`src/rtl/riio_bias_seq_ctrl.sv`:
```
// Power-up sequencer for the EG1D80V bias/bandgap cell: ordered enable, startup pulse, VBIAS.
// Optional restart on failure is built only when RIIO_BIAS_SEQ_RETRY_EN is defined.
module riio_bias_seq_ctrl #(
  parameter int unsigned STARTUP_CYC = 4,
  parameter int unsigned SETTLE_CYC  = 8,
  parameter int unsigned TIMEOUT_CYC = 16,
  parameter int unsigned RETRY_MAX   = 2
) (
  input  logic       CLK_I,
  input  logic       RST_N_I,
  input  logic       REQ_I,
  input  logic [3:0] TRIM_BIAS_CFG_I,
  input  logic [4:0] TRIM_CURV_CFG_I,
  input  logic [4:0] TRIM_VBG_CFG_I,
  input  logic       BG_VALID_N_I,
  output logic       EN_O,
  output logic       BG_STARTUP_O,
  output logic       EN_VBIAS_O,
  output logic [3:0] TRIM_BIAS_O,
  output logic [4:0] TRIM_CURV_O,
  output logic [4:0] TRIM_VBG_O,
  output logic       READY_O,
  output logic       FAULT_O,
  output logic [2:0] STATE_O
);

  typedef enum logic [2:0] {
    StOff       = 3'd0,
    StStartup   = 3'd1,
    StSettle    = 3'd2,
    StWaitValid = 3'd3,
    StReady     = 3'd4,
    StShutdown  = 3'd5,
    StFault     = 3'd6
  } state_e;

  localparam int unsigned CntMax0 = (STARTUP_CYC > SETTLE_CYC) ? STARTUP_CYC : SETTLE_CYC;
  localparam int unsigned CntMax  = (CntMax0 > TIMEOUT_CYC) ? CntMax0 : TIMEOUT_CYC;
  localparam int unsigned CntW    = $clog2(CntMax + 1);

  localparam logic [CntW-1:0] StartupLoad = CntW'(STARTUP_CYC - 1);
  localparam logic [CntW-1:0] SettleLoad  = CntW'(SETTLE_CYC - 1);
  localparam logic [CntW-1:0] TimeoutLoad = CntW'(TIMEOUT_CYC - 1);

  // Valid flag is asynchronous to CLK_I; reset value means "not valid".
  logic valid_n_s1_q, valid_n_s2_q;
  logic bg_valid;

  always_ff @(posedge CLK_I or negedge RST_N_I) begin
    if (!RST_N_I) begin
      valid_n_s1_q <= 1'b1;
      valid_n_s2_q <= 1'b1;
    end else begin
      valid_n_s1_q <= BG_VALID_N_I;
      valid_n_s2_q <= valid_n_s1_q;
    end
  end

  assign bg_valid = ~valid_n_s2_q;

  state_e          state_q, state_d;
  logic [CntW-1:0] cnt_q, cnt_d;
  logic            fail;

`ifdef RIIO_BIAS_SEQ_RETRY_EN
  localparam int unsigned RetryW0 = $clog2(RETRY_MAX + 1);
  localparam int unsigned RetryW  = (RetryW0 > 0) ? RetryW0 : 1;

  logic [RetryW-1:0] retry_q, retry_d;

  always_ff @(posedge CLK_I or negedge RST_N_I) begin
    if (!RST_N_I) begin
      retry_q <= '0;
    end else begin
      retry_q <= retry_d;
    end
  end
`endif

  always_comb begin
    state_d = state_q;
    cnt_d   = cnt_q;
    fail    = 1'b0;
`ifdef RIIO_BIAS_SEQ_RETRY_EN
    retry_d = retry_q;
`endif
    unique case (state_q)
      StOff: begin
`ifdef RIIO_BIAS_SEQ_RETRY_EN
        retry_d = '0;
`endif
        if (REQ_I) begin
          state_d = StStartup;
          cnt_d   = StartupLoad;
        end
      end
      StStartup: begin
        if (!REQ_I) begin
          state_d = StOff;
          cnt_d   = '0;
        end else if (cnt_q == '0) begin
          state_d = StSettle;
          cnt_d   = SettleLoad;
        end else begin
          cnt_d = cnt_q - 1'b1;
        end
      end
      StSettle: begin
        if (!REQ_I) begin
          state_d = StOff;
          cnt_d   = '0;
        end else if (cnt_q == '0) begin
          state_d = StWaitValid;
          cnt_d   = TimeoutLoad;
        end else begin
          cnt_d = cnt_q - 1'b1;
        end
      end
      StWaitValid: begin
        // Request drop beats valid, valid beats timeout.
        if (!REQ_I) begin
          state_d = StOff;
          cnt_d   = '0;
        end else if (bg_valid) begin
          state_d = StReady;
          cnt_d   = '0;
        end else if (cnt_q == '0) begin
          fail = 1'b1;
        end else begin
          cnt_d = cnt_q - 1'b1;
        end
      end
      StReady: begin
        if (!REQ_I) begin
          state_d = StShutdown;
          cnt_d   = '0;
        end else if (!bg_valid) begin
          fail = 1'b1;
        end
      end
      StShutdown: begin
        state_d = StOff;
        cnt_d   = '0;
      end
      StFault: begin
        if (!REQ_I) begin
          state_d = StOff;
          cnt_d   = '0;
        end
      end
      default: begin
        state_d = StOff;
        cnt_d   = '0;
      end
    endcase

    if (fail) begin
`ifdef RIIO_BIAS_SEQ_RETRY_EN
      if (32'(retry_q) < RETRY_MAX) begin
        state_d = StStartup;
        cnt_d   = StartupLoad;
        retry_d = retry_q + RetryW'(1);
      end else begin
        state_d = StFault;
        cnt_d   = '0;
      end
`else
      state_d = StFault;
      cnt_d   = '0;
`endif
    end
  end

  // Outputs are decoded from the next state so they change on the same edge as STATE_O.
  logic en_d, startup_d, vbias_d, ready_d, fault_d;

  always_comb begin
    en_d      = 1'b0;
    startup_d = 1'b0;
    vbias_d   = 1'b0;
    ready_d   = 1'b0;
    fault_d   = 1'b0;
    unique case (state_d)
      StStartup: begin
        en_d      = 1'b1;
        startup_d = 1'b1;
      end
      StSettle, StWaitValid, StShutdown: begin
        en_d = 1'b1;
      end
      StReady: begin
        en_d    = 1'b1;
        vbias_d = 1'b1;
        ready_d = 1'b1;
      end
      StFault: begin
        fault_d = 1'b1;
      end
      default: begin
      end
    endcase
  end

  logic       trim_load;
  logic [3:0] trim_bias_q, trim_bias_d;
  logic [4:0] trim_curv_q, trim_curv_d;
  logic [4:0] trim_vbg_q, trim_vbg_d;

  assign trim_load = (state_q == StOff) && (state_d == StStartup);

  always_comb begin
    trim_bias_d = trim_bias_q;
    trim_curv_d = trim_curv_q;
    trim_vbg_d  = trim_vbg_q;
    if (trim_load) begin
      trim_bias_d = TRIM_BIAS_CFG_I;
      trim_curv_d = TRIM_CURV_CFG_I;
      trim_vbg_d  = TRIM_VBG_CFG_I;
    end
  end

  logic en_q, startup_q, vbias_q, ready_q, fault_q;

  always_ff @(posedge CLK_I or negedge RST_N_I) begin
    if (!RST_N_I) begin
      state_q     <= StOff;
      cnt_q       <= '0;
      en_q        <= 1'b0;
      startup_q   <= 1'b0;
      vbias_q     <= 1'b0;
      ready_q     <= 1'b0;
      fault_q     <= 1'b0;
      trim_bias_q <= '0;
      trim_curv_q <= '0;
      trim_vbg_q  <= '0;
    end else begin
      state_q     <= state_d;
      cnt_q       <= cnt_d;
      en_q        <= en_d;
      startup_q   <= startup_d;
      vbias_q     <= vbias_d;
      ready_q     <= ready_d;
      fault_q     <= fault_d;
      trim_bias_q <= trim_bias_d;
      trim_curv_q <= trim_curv_d;
      trim_vbg_q  <= trim_vbg_d;
    end
  end

  assign EN_O         = en_q;
  assign BG_STARTUP_O = startup_q;
  assign EN_VBIAS_O   = vbias_q;
  assign READY_O      = ready_q;
  assign FAULT_O      = fault_q;
  assign TRIM_BIAS_O  = trim_bias_q;
  assign TRIM_CURV_O  = trim_curv_q;
  assign TRIM_VBG_O   = trim_vbg_q;
  assign STATE_O      = state_q;

endmodule

```
`config.mk`:
```
export PLATFORM = asap7
export DESIGN_NAME = riio_bias_seq_ctrl
export DESIGN_NICKNAME = d
export VERILOG_FILES = /design/src/rtl/riio_bias_seq_ctrl.sv
export SDC_FILE = /design/constraint.sdc
export NUM_CORES = 1
export LEC_CHECK = 0
export BUFFER_PORTS_ARGS = -buffer_cell BUFx3_ASAP7_75t_R
export CAP_MARGIN = 20
export CORE_MARGIN = 0.75
export CORE_UTILIZATION = 53
export CORNER = TC
export CTS_CLUSTER_SIZE = 16
export DETAILED_ROUTE_END_ITERATION = 6
export GPL_TIMING_DRIVEN = 1
export MAX_ROUTING_LAYER = M5
export PLACE_DENSITY = 0.8
export SETUP_SLACK_MARGIN = 50.0
export SYNTH_ARGS = -nofsm -noshare
export SYNTH_HDL_FRONTEND = slang
export SYNTH_SLANG_ARGS = --single-unit
export TNS_END_PERCENT = 30
```
`constraint.sdc`:
```
# times in ps, capacitances in fF
create_clock -name CLK_I -period 290 [get_ports CLK_I]
set_input_delay 29 -clock CLK_I [delete_from_list [all_inputs] [get_ports CLK_I]]
set_output_delay 29 -clock CLK_I [all_outputs]
set_load 2 [all_outputs]
```
* After elaboration in Yosys (flattened, before gate mapping)
Index checks and enable logic that the tools add are counted.
Widths: inputs -> output; s select.
** Operators by class
- Add/subtract/negate cells :: 1
- Equal/unequal tests :: 14
- Mux-type cells :: 32
- Reductions and logical operators :: 6
** Operators with widths (count)
- $mux 5 :: 10
- $mux 3 :: 10
- $pmux 5 s5 :: 1
- $pmux 3 s6 :: 1
- $eq 3x3->1 const B :: 5
- $eq 3x2->1 const B :: 4
- $mux 1 :: 9
- $eq 3x1->1 const B :: 2
- $logic_not 5->1 :: 1
- $ne 5x5->1 const B :: 1
- $reduce_or 5->1 :: 1
- $sub 5x1->5 const B :: 1
- $logic_not 3->1 :: 1
- $ne 3x2->1 const B :: 1
- $ne 3x3->1 const B :: 1
- $reduce_and 3->1 :: 1
- $pmux 1 s2 :: 1
- $reduce_or 2->1 :: 1
- $logic_and 1x1->1 :: 1
** Word-level totals
- Flip-flop bits (word level) :: 28

* Longest topological paths before layout
Gate-level depths: netlist of the first run.
- Word-level depth :: 9
- Depth in mapped cells :: 7
- Depth with buffers taken out :: 5

* Worst setup path before layout of the first run
No wires, ideal clock.
- Path type :: register to register
- From :: register cnt_q[0]
- To :: register fault_q, in the netlist FAULT_O
- Library setup time :: 18.5 ps
- Data arrival time :: 224.2 ps
- Required time :: 271.5 ps
- Path slack :: 47.3 ps
- Stages on the path, launching flop included :: 7
- Buffers on the path :: 1
- Path through :: DFFASRHQNx1 AND5x2 AND3x1 OA21x2 OA21x2 BUFx6f AND2x4
** On the way
- Word-level cells in the longest chain between the ends :: 8
- Elaborated cells on any way between the ends :: 13
** Ends and longest elaborated chain
- start: declaration :: line 62 : logic [CntW-1:0] cnt_q, cnt_d;
- start signal: assignment :: line 238 : cnt_q <= cnt_d;
- $logic_not 5->1 (*) :: line 101, 112, 127
- $mux 1 :: line 127 : end else if (cnt_q == '0) begin
- $mux 1 :: line 124 : end else if (bg_valid) begin
- $mux 1 :: line 121 : if (!REQ_I) begin
- $pmux 1 s2 :: line 87 : unique case (state_q)
- $mux 3 (*) :: line 157 : if (fail) begin
- via state_d[1] :: line 61 : state_e state_q, state_d;
- $eq 3x3->1 (*) :: line 183 : unique case (state_d)
- $mux 1 (*) :: line 183
- via fault_d :: line 175 : logic en_d, startup_d, vbias_d, ready_d, fault_d;
- end signal: assignment :: line 243 : fault_q <= fault_d;
- end: declaration :: line 222 : logic en_q, startup_q, vbias_q, ready_q, fault_q;
The timed path passes the listed nets; every way through them passes the cells marked *.
A chain may end at the register's enable or synchronous reset.

* Worst setup path after layout of the first run
- From :: register state_q[2], in the netlist STATE_O[2]
- To :: register cnt_q[1]
** On the way
- Word-level cells in the longest chain between the ends :: 4
- Elaborated cells on any way between the ends :: 14
** Ends and longest elaborated chain
- start: declaration :: line 61
- start signal: assignment :: line 226 : state_q <= StOff;
- start signal: assignment :: line 237 : state_q <= state_d;
- $eq 3x3->1 / $eq 3x2->1 (equally long branches) :: line 87
- $pmux 1 s2 / $reduce_or 2->1 (equally long branches)
- $ne 5x5->1 (no source line), or another cell as far along
- $reduce_and 3->1 (no source line) / $mux 5 (equally long branches)
Parallel ways exist; a longest one is shown, timed or not.

==> results of run 1 <==
-- final timing paths --
path                                    start        endpoint  slack (ps)  depth (start not counted)
max                                STATE_O[2]        cnt_q[1]          49                          5
min                                   RST_N_I    valid_n_s1_q           3                          4
max reg2reg                        STATE_O[2]        cnt_q[1]          49                          5
min reg2reg                      valid_n_s1_q    valid_n_s2_q          45                          1
max in group asynchronous             RST_N_I   TRIM_VBG_O[3]         205                          5
min in group CLK_I         TRIM_BIAS_CFG_I[0]  TRIM_BIAS_O[0]           3                          3
-- power by group through the flow --
stage | Clock, uW | Combinational (uW) | Sequential [uW]
after floorplan | 0 | 238 | 193
after global placement | 0 | 301 | 199
after detailed placement | 0 | 305 | 199
after CTS | 47.1 | 314 | 193
after global routing | 50.9 | 348 | 192
final | 46.7 | 331 | 189
-- critical path, stage by stage (launching register included) --
cell and delay (ps):
DFFASRHQNx1 85, INVx2 24, OA211x2 49, OAI21x1 24
OA21x2 26, OA22x2 21
-- flip-flops by register name, indices dropped and copies added (netlist names), 3 cells and up --
signal       flops
STATE_O          3
cnt_q            5
TRIM_CURV_O      5
TRIM_BIAS_O      4
TRIM_VBG_O       5
-- per-layer routing --
| layer | global-route usage | up-vias |
|---|---|---|
| M7 | - | - |
| M6 | - | 0 |
| M5 | 0.0293 | 0 |
| M4 | 0.0292 | 25 |
| M3 | 0.170 | 90 |
| M2 | 0.178 | 814 |
| M1 | - | 587 |
-- area by class of cell --
type / count / area [um2]
clock buffer: 3 / 0.219
clock inverter: 1 / 0.0729
fill: 179 / 8.98
inverter: 28 / 1.31
multi-input combinational: 76 / 7.96
sequential: 28 / 10.6
tap: 44 / 1.28
tie: 28 / 1.22
timing repair buffer: 58 / 4.90
-- layout by cell type, fill, tap and decap left out, types with 3 or more instances in the layout --
cell type	Yosys	layout
AND2x2	14	14
INVx2	3	3
INVx1	24	24
OA211x2	5	5
BUFx3	1	46
AND3x1	4	3
TIEHIx1	1	28
NOR2x1	4	4
OAI21x1	3	3
AOI21x1	3	3
BUFx2	4	15
DFFASRHQNx1	28	28
AO21x1	18	18
OA21x2	10	10
-- through the flow --
stage	area, um2	instances	utilization	setup slack [ps]
after global placement	25.9	245	0.707	45.9
after detailed placement	25.9	245	0.707	40.2
after global routing	27.6	266	0.754	41.4
after floorplan	21.6	167	-	50.1
after CTS	26.8	257	0.732	46.7
final	27.6	266	0.754	49.0
-- logic make-up after synthesis --
| logic type | after synthesis | share of synthesized area |
|---|---|---|
| AO/OA/AOI/OAI | 45 | 0.230 |
| flip-flops | 28 | 0.519 |
| buffers and inverters | 35 | 0.0956 |
| AND/OR/NAND/NOR | 31 | 0.153 |
| other | 1 | 0.00214 |
-- what timing repair did --
item | CTS | global route
hold endpoints to repair | 30 | 5
gates resized for setup | 2 | 1
pin swaps | 0 | 1
setup buffers | 1 | 4
setup endpoints to repair | 19 | 17
hold buffers | 7 | 5
==> impl_metrics.tcl, run 1 <==
set metrics [dict create \
    cts_tree "built" \
    clockRootBuffer "BUFx2" \
    die_y_um 7.71 \
    p_seq_frac 0.334 \
    vias 1516 \
    power.internal_uw 348 \
    fp.coreArea_um2 36.6 \
    maxCapViolations 0 \
    drc_errors 0 \
    fp-row-count 22 \
    worstSetupStartpointType "flip-flop" \
    powerDensity_nw_per_um2 20600 \
    fin_crit_ps 241 \
    start_util 0.559 \
    synth_most_common_cell "DFFASRHQNx1" \
    slew_violations 0 \
    overflow 0 \
    rsz0062_at_grt "yes" \
    dieArea_um2 59.4 \
    power_uw 567 \
    setup-violations-final 0 \
    synth_cells 140 \
    async_flop_share 1.00 \
    netlist.area_leader.share 0.519 \
    m3_wirelength_um 188 \
    dr.max_layer_used "M5" \
    routabilityCongestion 0.561 \
    critPathRequiredTime_ps 332 \
    numCtsBuffers 3 \
    max_freq_mhz 4150 \
    grtUsageTotal 0.108 \
    p_sw_uw 219 \
    synth.area.top_cells "DFFASRHQNx1 52%, AO21x1 7.7%, AND2x2 6.0%" \
    max_slew_margin 0.654 \
    total_leakage_power_uw 0.0200 \
    drtAntennaViolNets 0 \
    hp-class "in2async" \
    clk_latency_ps 53 \
    drtIter0Drc 64 \
    netlist_area_um2 20.4 \
    cts_max_level 1 \
    crit_fanout 7 \
    critPathKind "reg2reg" \
    yosys.cell_types.count 30 \
    wl_um 370 \
    setup.worst_path.end_class "flip-flop" \
    p_clk_frac 0.082 \
    vias_per_cell 5.70 \
    avgSynthCellArea_um2 0.146 \
    arrival_ps 283 \
    status "completed" \
    holdWs_ps 3.43 \
    design.portCount 40 \
    wl_per_cell_um 1.39 \
    final_nets 241 \
    tightest_slew_ps 111 \
    cts.path.max_buffers 2 \
    synthTopCellsByCount "28 x DFFASRHQNx1, 24 x INVx1, 18 x AO21x1, 14 x AND2x2, 10 x OA21x2" \
    grt_first_pass_wirelength_um 625 \
    syn_to_final_growth_pct 35.0 \
    hold_viol_final 0 \
    wl_m2_um 129 \
    yosysSeqAreaShare 0.519 \
    synth_top_cell_by_area "DFFASRHQNx1" \
    clock_skew_ps 6.22 \
    grt_max_degree 27 \
    ys_ff_latch 28 \
    dp_hpwl_um 275 \
    wl_m4_um 31 \
    ir_drop_v 0.00622 \
    share_comb_of_total_power 0.584 \
    die_width_um 7.71 \
    switching_share 0.387 \
    io_buffer_count 39 \
    path_clk_slew_ps 49 \
    fin_crit_sh 0.831 \
    ys_warn_count 1 \
    tns_ps 0 \
    drive_above_1_share 0.468 \
    drt_pass1_iterations 2 \
    clock_sinks 28 \
    grt_pass1_vias 1438 \
    synthFlopType "DFFASRHQNx1" \
    diodes 0 \
]
Note: power is estimated with default switching activity, not from simulation.
==> run 2: changes to the inputs <==
--- a/config.mk
+++ b/config.mk
@@ -8,13 +8,13 @@
 export BUFFER_PORTS_ARGS = -buffer_cell BUFx3_ASAP7_75t_R
 export CAP_MARGIN = 20
 export CORE_MARGIN = 0.75
-export CORE_UTILIZATION = 53
+export CORE_UTILIZATION = 48
 export CORNER = TC
 export CTS_CLUSTER_SIZE = 16
 export DETAILED_ROUTE_END_ITERATION = 6
 export GPL_TIMING_DRIVEN = 1
 export MAX_ROUTING_LAYER = M5
-export PLACE_DENSITY = 0.8
+export PLACE_DENSITY = 0.77
 export SETUP_SLACK_MARGIN = 50.0
 export SYNTH_ARGS = -nofsm -noshare
 export SYNTH_HDL_FRONTEND = slang
==> constraint.sdc (replaced) <==
# times in ps, capacitances in fF
create_clock -name CLK_I -period 215 [get_ports CLK_I]
set_input_delay 21.5 -clock CLK_I [delete_from_list [all_inputs] [get_ports CLK_I]]
set_output_delay 21.5 -clock CLK_I [all_outputs]
set_load 2 [all_outputs]
==> impl_metrics.tcl, run 2 (synthesized netlist as in run 1, its figures left out) <==
set metrics [dict create \
    total_leakage_power_uw 0.0243 \
    clockRootBuffer "BUFx2" \
    clock_sinks 28 \
    maxCapViolations 0 \
    dp_hpwl_um 326 \
    io_buffer_count 39 \
    tns_ps -61.2 \
    hold_viol_final 0 \
    fin_crit_sh 1.04 \
    clock_skew_ps 4.94 \
    grt_pass1_vias 1652 \
    placedCellCount 267 \
    fin_crit_ps 224 \
    setup-violations-final 13 \
    drtAntennaViolNets 0 \
    grt_first_pass_wirelength_um 731 \
    powerDensity_nw_per_um2 27900 \
    path_clk_slew_ps 48 \
    overflow 0 \
    fillers 194 \
    top_usage_layer "M3" \
    ir_drop_v 0.0102 \
    drive_above_1_share 0.526 \
    final_cell_mix "61 x BUFx3, 28 x DFFASRHQNx1, 28 x TIEHIx1, 24 x INVx1, 23 x BUFx2" \
    grtUsageTotal 0.113 \
    vias_per_cell 5.60 \
    dpl-instance-area_um2 27.8 \
    path_cells "AND5x2 > AND3x1 > OA21x2 > OA21x2 > AND2x4" \
    grt_max_degree 29 \
    drc_errors 0 \
    wl_per_cell_um 1.45 \
    use_m4 0.0195 \
    use_m2 0.163 \
    drtIter0Drc 33 \
    design.portCount 40 \
    dieArea_um2 64.4 \
    wl_um 430 \
    routabilityCongestion 0.548 \
    tightest_slew_ps 125 \
    slew_violations 0 \
    grt_use_m3 0.205 \
    postLayoutSetupSlackWorst_ps -8.95 \
    power_uw 850 \
    max_slew_margin 0.611 \
    numCtsBuffers 3 \
    cts_max_level 1 \
    clk_latency_ps 52 \
    cts.path.max_buffers 2 \
    arrival_ps 263 \
    status "finished, violations left" \
    design_area_um2 30.4 \
    max_freq_mhz 4470 \
    fp.coreArea_um2 40.2 \
    critPathRequiredTime_ps 254 \
    final_common_cell "BUFx3" \
    final_nets 270 \
    setup.worst_path.end_class "flip-flop" \
    cp_slowest_cell "DFFASRHQNx1" \
    fin_cells 297 \
    syn_to_final_growth_pct 48.9 \
    critPathKind "reg2reg" \
    rsz0062_at_grt "yes" \
    cp_common_cell "OA21x2" \
    final_util 0.757 \
    violations "setup timing" \
    drt_pass1_iterations 2 \
    vias 1664 \
    die_y_um 8.03 \
    hp-class "in2reg" \
    crit_fanout 4 \
    die_width_um 8.03 \
    cts_tree "built" \
    fp-row-count 23 \
    cpPeakStageDelay_ps 71 \
    start_util 0.508 \
    diodes 0 \
    worstSetupStartpointType "flip-flop" \
]
[run 2: worst paths after layout]
check,start,endpoint,slack [ps],cells past startpoint
worst max register to register,cnt_q[4],FAULT_O,-9,5
worst min-delay path,REQ_I,STATE_O[1],2,3
min in group asynchronous,RST_N_I,cnt_q[3],10,3
max in group asynchronous,RST_N_I,valid_n_s2_q,144,3
worst min register to register,valid_n_s1_q,valid_n_s2_q,46,1
worst max-delay path,cnt_q[4],FAULT_O,-9,5
[run 2: critical path: cells and delay by family, from the launching register on]
family,cells,cell delay [ps]
AO/OA/AOI/OAI,2,47
flip-flops,1,71
AND/OR/NAND/NOR,3,93
[run 2: cell type report]
| class | count | area [um2] | share of cell area |
|---|---|---|---|
| clock inverter | 1 | 0.0729 | 0.00239 |
| tie | 28 | 1.22 | 0.0402 |
| sequential | 28 | 10.6 | 0.349 |
| multi-input combinational | 76 | 8.02 | 0.263 |
| clock buffer | 3 | 0.219 | 0.00718 |
| inverter | 28 | 1.31 | 0.0431 |
| tap | 46 | 1.34 | 0.0441 |
| timing repair buffer | 87 | 7.64 | 0.251 |
[run 2: what timing repair did]
item	4_1_cts	5_1_grt
setup buffers	4	1
cloned	1	0
endpoints found under the hold margin	44	0
hold buffers	20	0
setup endpoints to repair	48	48
gates resized for setup	3	5
pin swaps	6	9
[run 2: power by group]
part           leakage, uW  total, uW  internal, uW  switching (uW)
sequential         0.00468        254           225            28.8
clock             0.000281       63.6          16.6            47.0
combinational       0.0194        533           289             244
[run 2: per-stage QoR]
stage | setup WS, ps | hold slack, ps
after floorplan | -24.9 | -5.17
after global placement | -0.755 | 25.7
after detailed placement | -2.42 | 25.7
after CTS | -9.18 | 2.38
after global routing | -15.8 | 0.966
final | -8.95 | 2.19
[run 2: per-layer routing]
metal	routed length, um	vias to the layer above
M6	0	0
M2	133	878
M4	35	34
M3	242	108
M7	0	-
M5	19	0
M1	-	644
==> run 3: changes to the inputs <==
--- a/config.mk
+++ b/config.mk
@@ -5,10 +5,11 @@
 export SDC_FILE = /design/constraint.sdc
 export NUM_CORES = 1
 export LEC_CHECK = 0
+export ABC_AREA = 1
 export BUFFER_PORTS_ARGS = -buffer_cell BUFx3_ASAP7_75t_R
-export CAP_MARGIN = 20
+export CAP_MARGIN = 10
 export CORE_MARGIN = 0.75
-export CORE_UTILIZATION = 48
+export CORE_UTILIZATION = 49
 export CORNER = TC
 export CTS_CLUSTER_SIZE = 16
 export DETAILED_ROUTE_END_ITERATION = 6
==> impl_metrics.tcl, run 3 <==
set metrics [dict create \
    use_m2 0.194 \
    fin_crit_sh 1.21 \
    powerDensity_nw_per_um2 23500 \
    crit_fanout 5 \
    clock_sinks 28 \
    slew_violations 0 \
    grtUsageTotal 0.120 \
    reg2reg_slack_ps -44 \
    vias 1883 \
    postLayoutSetupSlackWorst_ps -44.4 \
    overflow 0 \
    critPathRequiredTime_ps 256 \
    use_m4 0.0198 \
    fillers 213 \
    drtAntennaViolNets 0 \
    ys_warn_count 1 \
    tns_ps -467 \
    final_cell_mix "66 x BUFx3, 28 x DFFASRHQNx1, 28 x TIEHIx1, 26 x INVx1, 22 x BUFx2" \
    synthTopCellsByCount "30 x INVx1, 28 x DFFASRHQNx1, 16 x AND3x1, 16 x AO21x1, 15 x NAND2x1" \
    die_width_um 8.38 \
    synth.area.top_cells "DFFASRHQNx1 46%, AND3x1 6.0%, AO21x1 6.0%" \
    cpPeakStageDelay_ps 82 \
    yosysSeqAreaShare 0.458 \
    path_cells "BUFx6f > NOR3x2 > NAND2x2 > OAI21x1 > BUFx6f > INVx3 > OAI21x1 > NAND2x2 > NOR2x2" \
    max_freq_mhz 3860 \
    hold_viol_final 0 \
    yosys.cell_types.count 26 \
    avgSynthCellArea_um2 0.140 \
    synth_most_common_cell "INVx1" \
    syn_to_final_growth_pct 53.7 \
    start_util 0.500 \
    synth_top_cell_by_area "DFFASRHQNx1" \
    ys_ff_latch 28 \
    dp_hpwl_um 347 \
    final_nets 309 \
    path_clk_slew_ps 50 \
    dieArea_um2 70.2 \
    violations "setup timing" \
    wl_per_cell_um 1.48 \
    cts_tree "built" \
    die_y_um 8.38 \
    final_util 0.769 \
    crit_family "flip-flops" \
    setup.worst_path.end_class "flip-flop" \
    fp-row-count 25 \
    hp-class "in2reg" \
    cts.path.max_buffers 2 \
    tightest_slew_ps 122 \
    netlist.area_leader.share 0.458 \
    setup-violations-final 21 \
    max_slew_margin 0.619 \
    design.portCount 40 \
    fp.coreArea_um2 46.3 \
    clock_skew_ps 5.99 \
    top_usage_layer "M3" \
    total_leakage_power_uw 0.0317 \
    numCtsBuffers 3 \
    grt_use_m3 0.201 \
    io_buffer_count 39 \
    rsz0062_at_grt "yes" \
    diodes 0 \
    fin_crit_ps 259 \
    vias_per_cell 5.54 \
    worstSetupStartpointType "flip-flop" \
    final_common_cell "BUFx3" \
    critPathKind "reg2reg" \
    async_flop_share 1.00 \
    drive_above_1_share 0.472 \
    clockRootBuffer "BUFx2" \
    drtIter0Drc 9 \
    drc_errors 0 \
    netlist_area_um2 23.2 \
    cp_slowest_cell "DFFASRHQNx1" \
    status "finished, violations left" \
    maxCapViolations 0 \
    synthFlopType "DFFASRHQNx1" \
    wl_um 502 \
    grt_first_pass_wirelength_um 796 \
    clk_latency_ps 53 \
    drt_pass1_iterations 2 \
    ir_drop_v 0.00552 \
    grt_max_degree 29 \
    grt_pass1_vias 1769 \
    worst-path-buf-inv 3 \
    cts_max_level 1 \
    arrival_ps 301 \
    synth_cells 165 \
    routabilityCongestion 0.560 \
]
[run 3: cell count changes in the layout (fill, tap and decap cells not counted), sizes merged, moves of 3 or more]
cell / change
AND2: -10
INV: +7
OAI21: +6
NAND2: +19
AND3: +12
OA211: -5
AO21: -3
OA21: -10
BUF: +14
NOR2: +8
[run 3: report_power, final]
group	total (uW)	leakage (uW)	internal [uW]	switching, uW
clock	64.3	0.000281	16.6	47.6
combinational	533	0.0267	268	265
sequential	239	0.00463	212	27.2
total	837	0.0317	497	340
[run 3: cell families after synthesis]
kind of cell / after synthesis / synth area share
simple gates: 61 / 0.280
other cells: 1 / 0.00189
buf+inv: 42 / 0.109
flops: 28 / 0.458
compound gates: 31 / 0.137
xor+xnor: 2 / 0.0138
[run 3: metrics by stage]
stage / hold slack [ps] / power, uW / area, um2 / cells / worst slack [ps]
2_1_floorplan: -5.17 / 542 / 24.4 / 192 / -54.8
3_3_place_gp: 25.6 / 704 / 32.0 / 311 / -35.4
3_5_place_dp: 25.6 / 709 / 32.0 / 311 / -39.0
4_1_cts: 7.30 / 805 / 34.7 / 338 / -38.1
5_1_grt: 4.85 / 866 / 35.6 / 340 / -53.4
6_report: 6.84 / 837 / 35.6 / 340 / -44.4
[run 3: per-layer routing]
layer	share of wire	wire length (um)	up-vias
M1	-	-	727
M2	0.33	167	1013
M3	0.54	269	112
M4	0.078	39	31
M5	0.050	25	0
M6	0	0	0
M7	0	0	-
[run 3: worst paths after layout]
kind	from	to	depth (start not counted)
max	STATE_O[1]	READY_O	9
min	TRIM_VBG_CFG_I[3]	TRIM_VBG_O[3]	4
min reg2reg	valid_n_s1_q	valid_n_s2_q	1
max in group asynchronous	RST_N_I	valid_n_s2_q	3
min in group asynchronous	RST_N_I	TRIM_VBG_O[2]	3
max reg2reg	STATE_O[1]	READY_O	9
[run 3: timing repair]
action,CTS,global route
hold endpoints to repair,43,0
setup endpoints to repair,48,48
resized for setup,16,18
pin swaps,14,13
hold buffers,19,0
setup buffers,4,2
[run 3: layout make-up]
class | instances | area, um2 | area share
inverters | 35 | 1.91 | 0.0536
repair buffers | 101 | 9.70 | 0.272
clock inverters | 1 | 0.0729 | 0.00205
clock buffers | 3 | 0.219 | 0.00614
tie cells | 28 | 1.22 | 0.0344
multi-input cells | 94 | 10.4 | 0.292
flip-flops and latches | 28 | 10.6 | 0.298
well taps | 50 | 1.46 | 0.0409
[run 3: worst register-to-register path: cells and delay by family (launching register included)]
family	cells	stage delay, ps
DFF	1	82
buffers and inverters	3	65
and+or+nand+nor	4	57
AOI/OAI and AO/OA	2	43
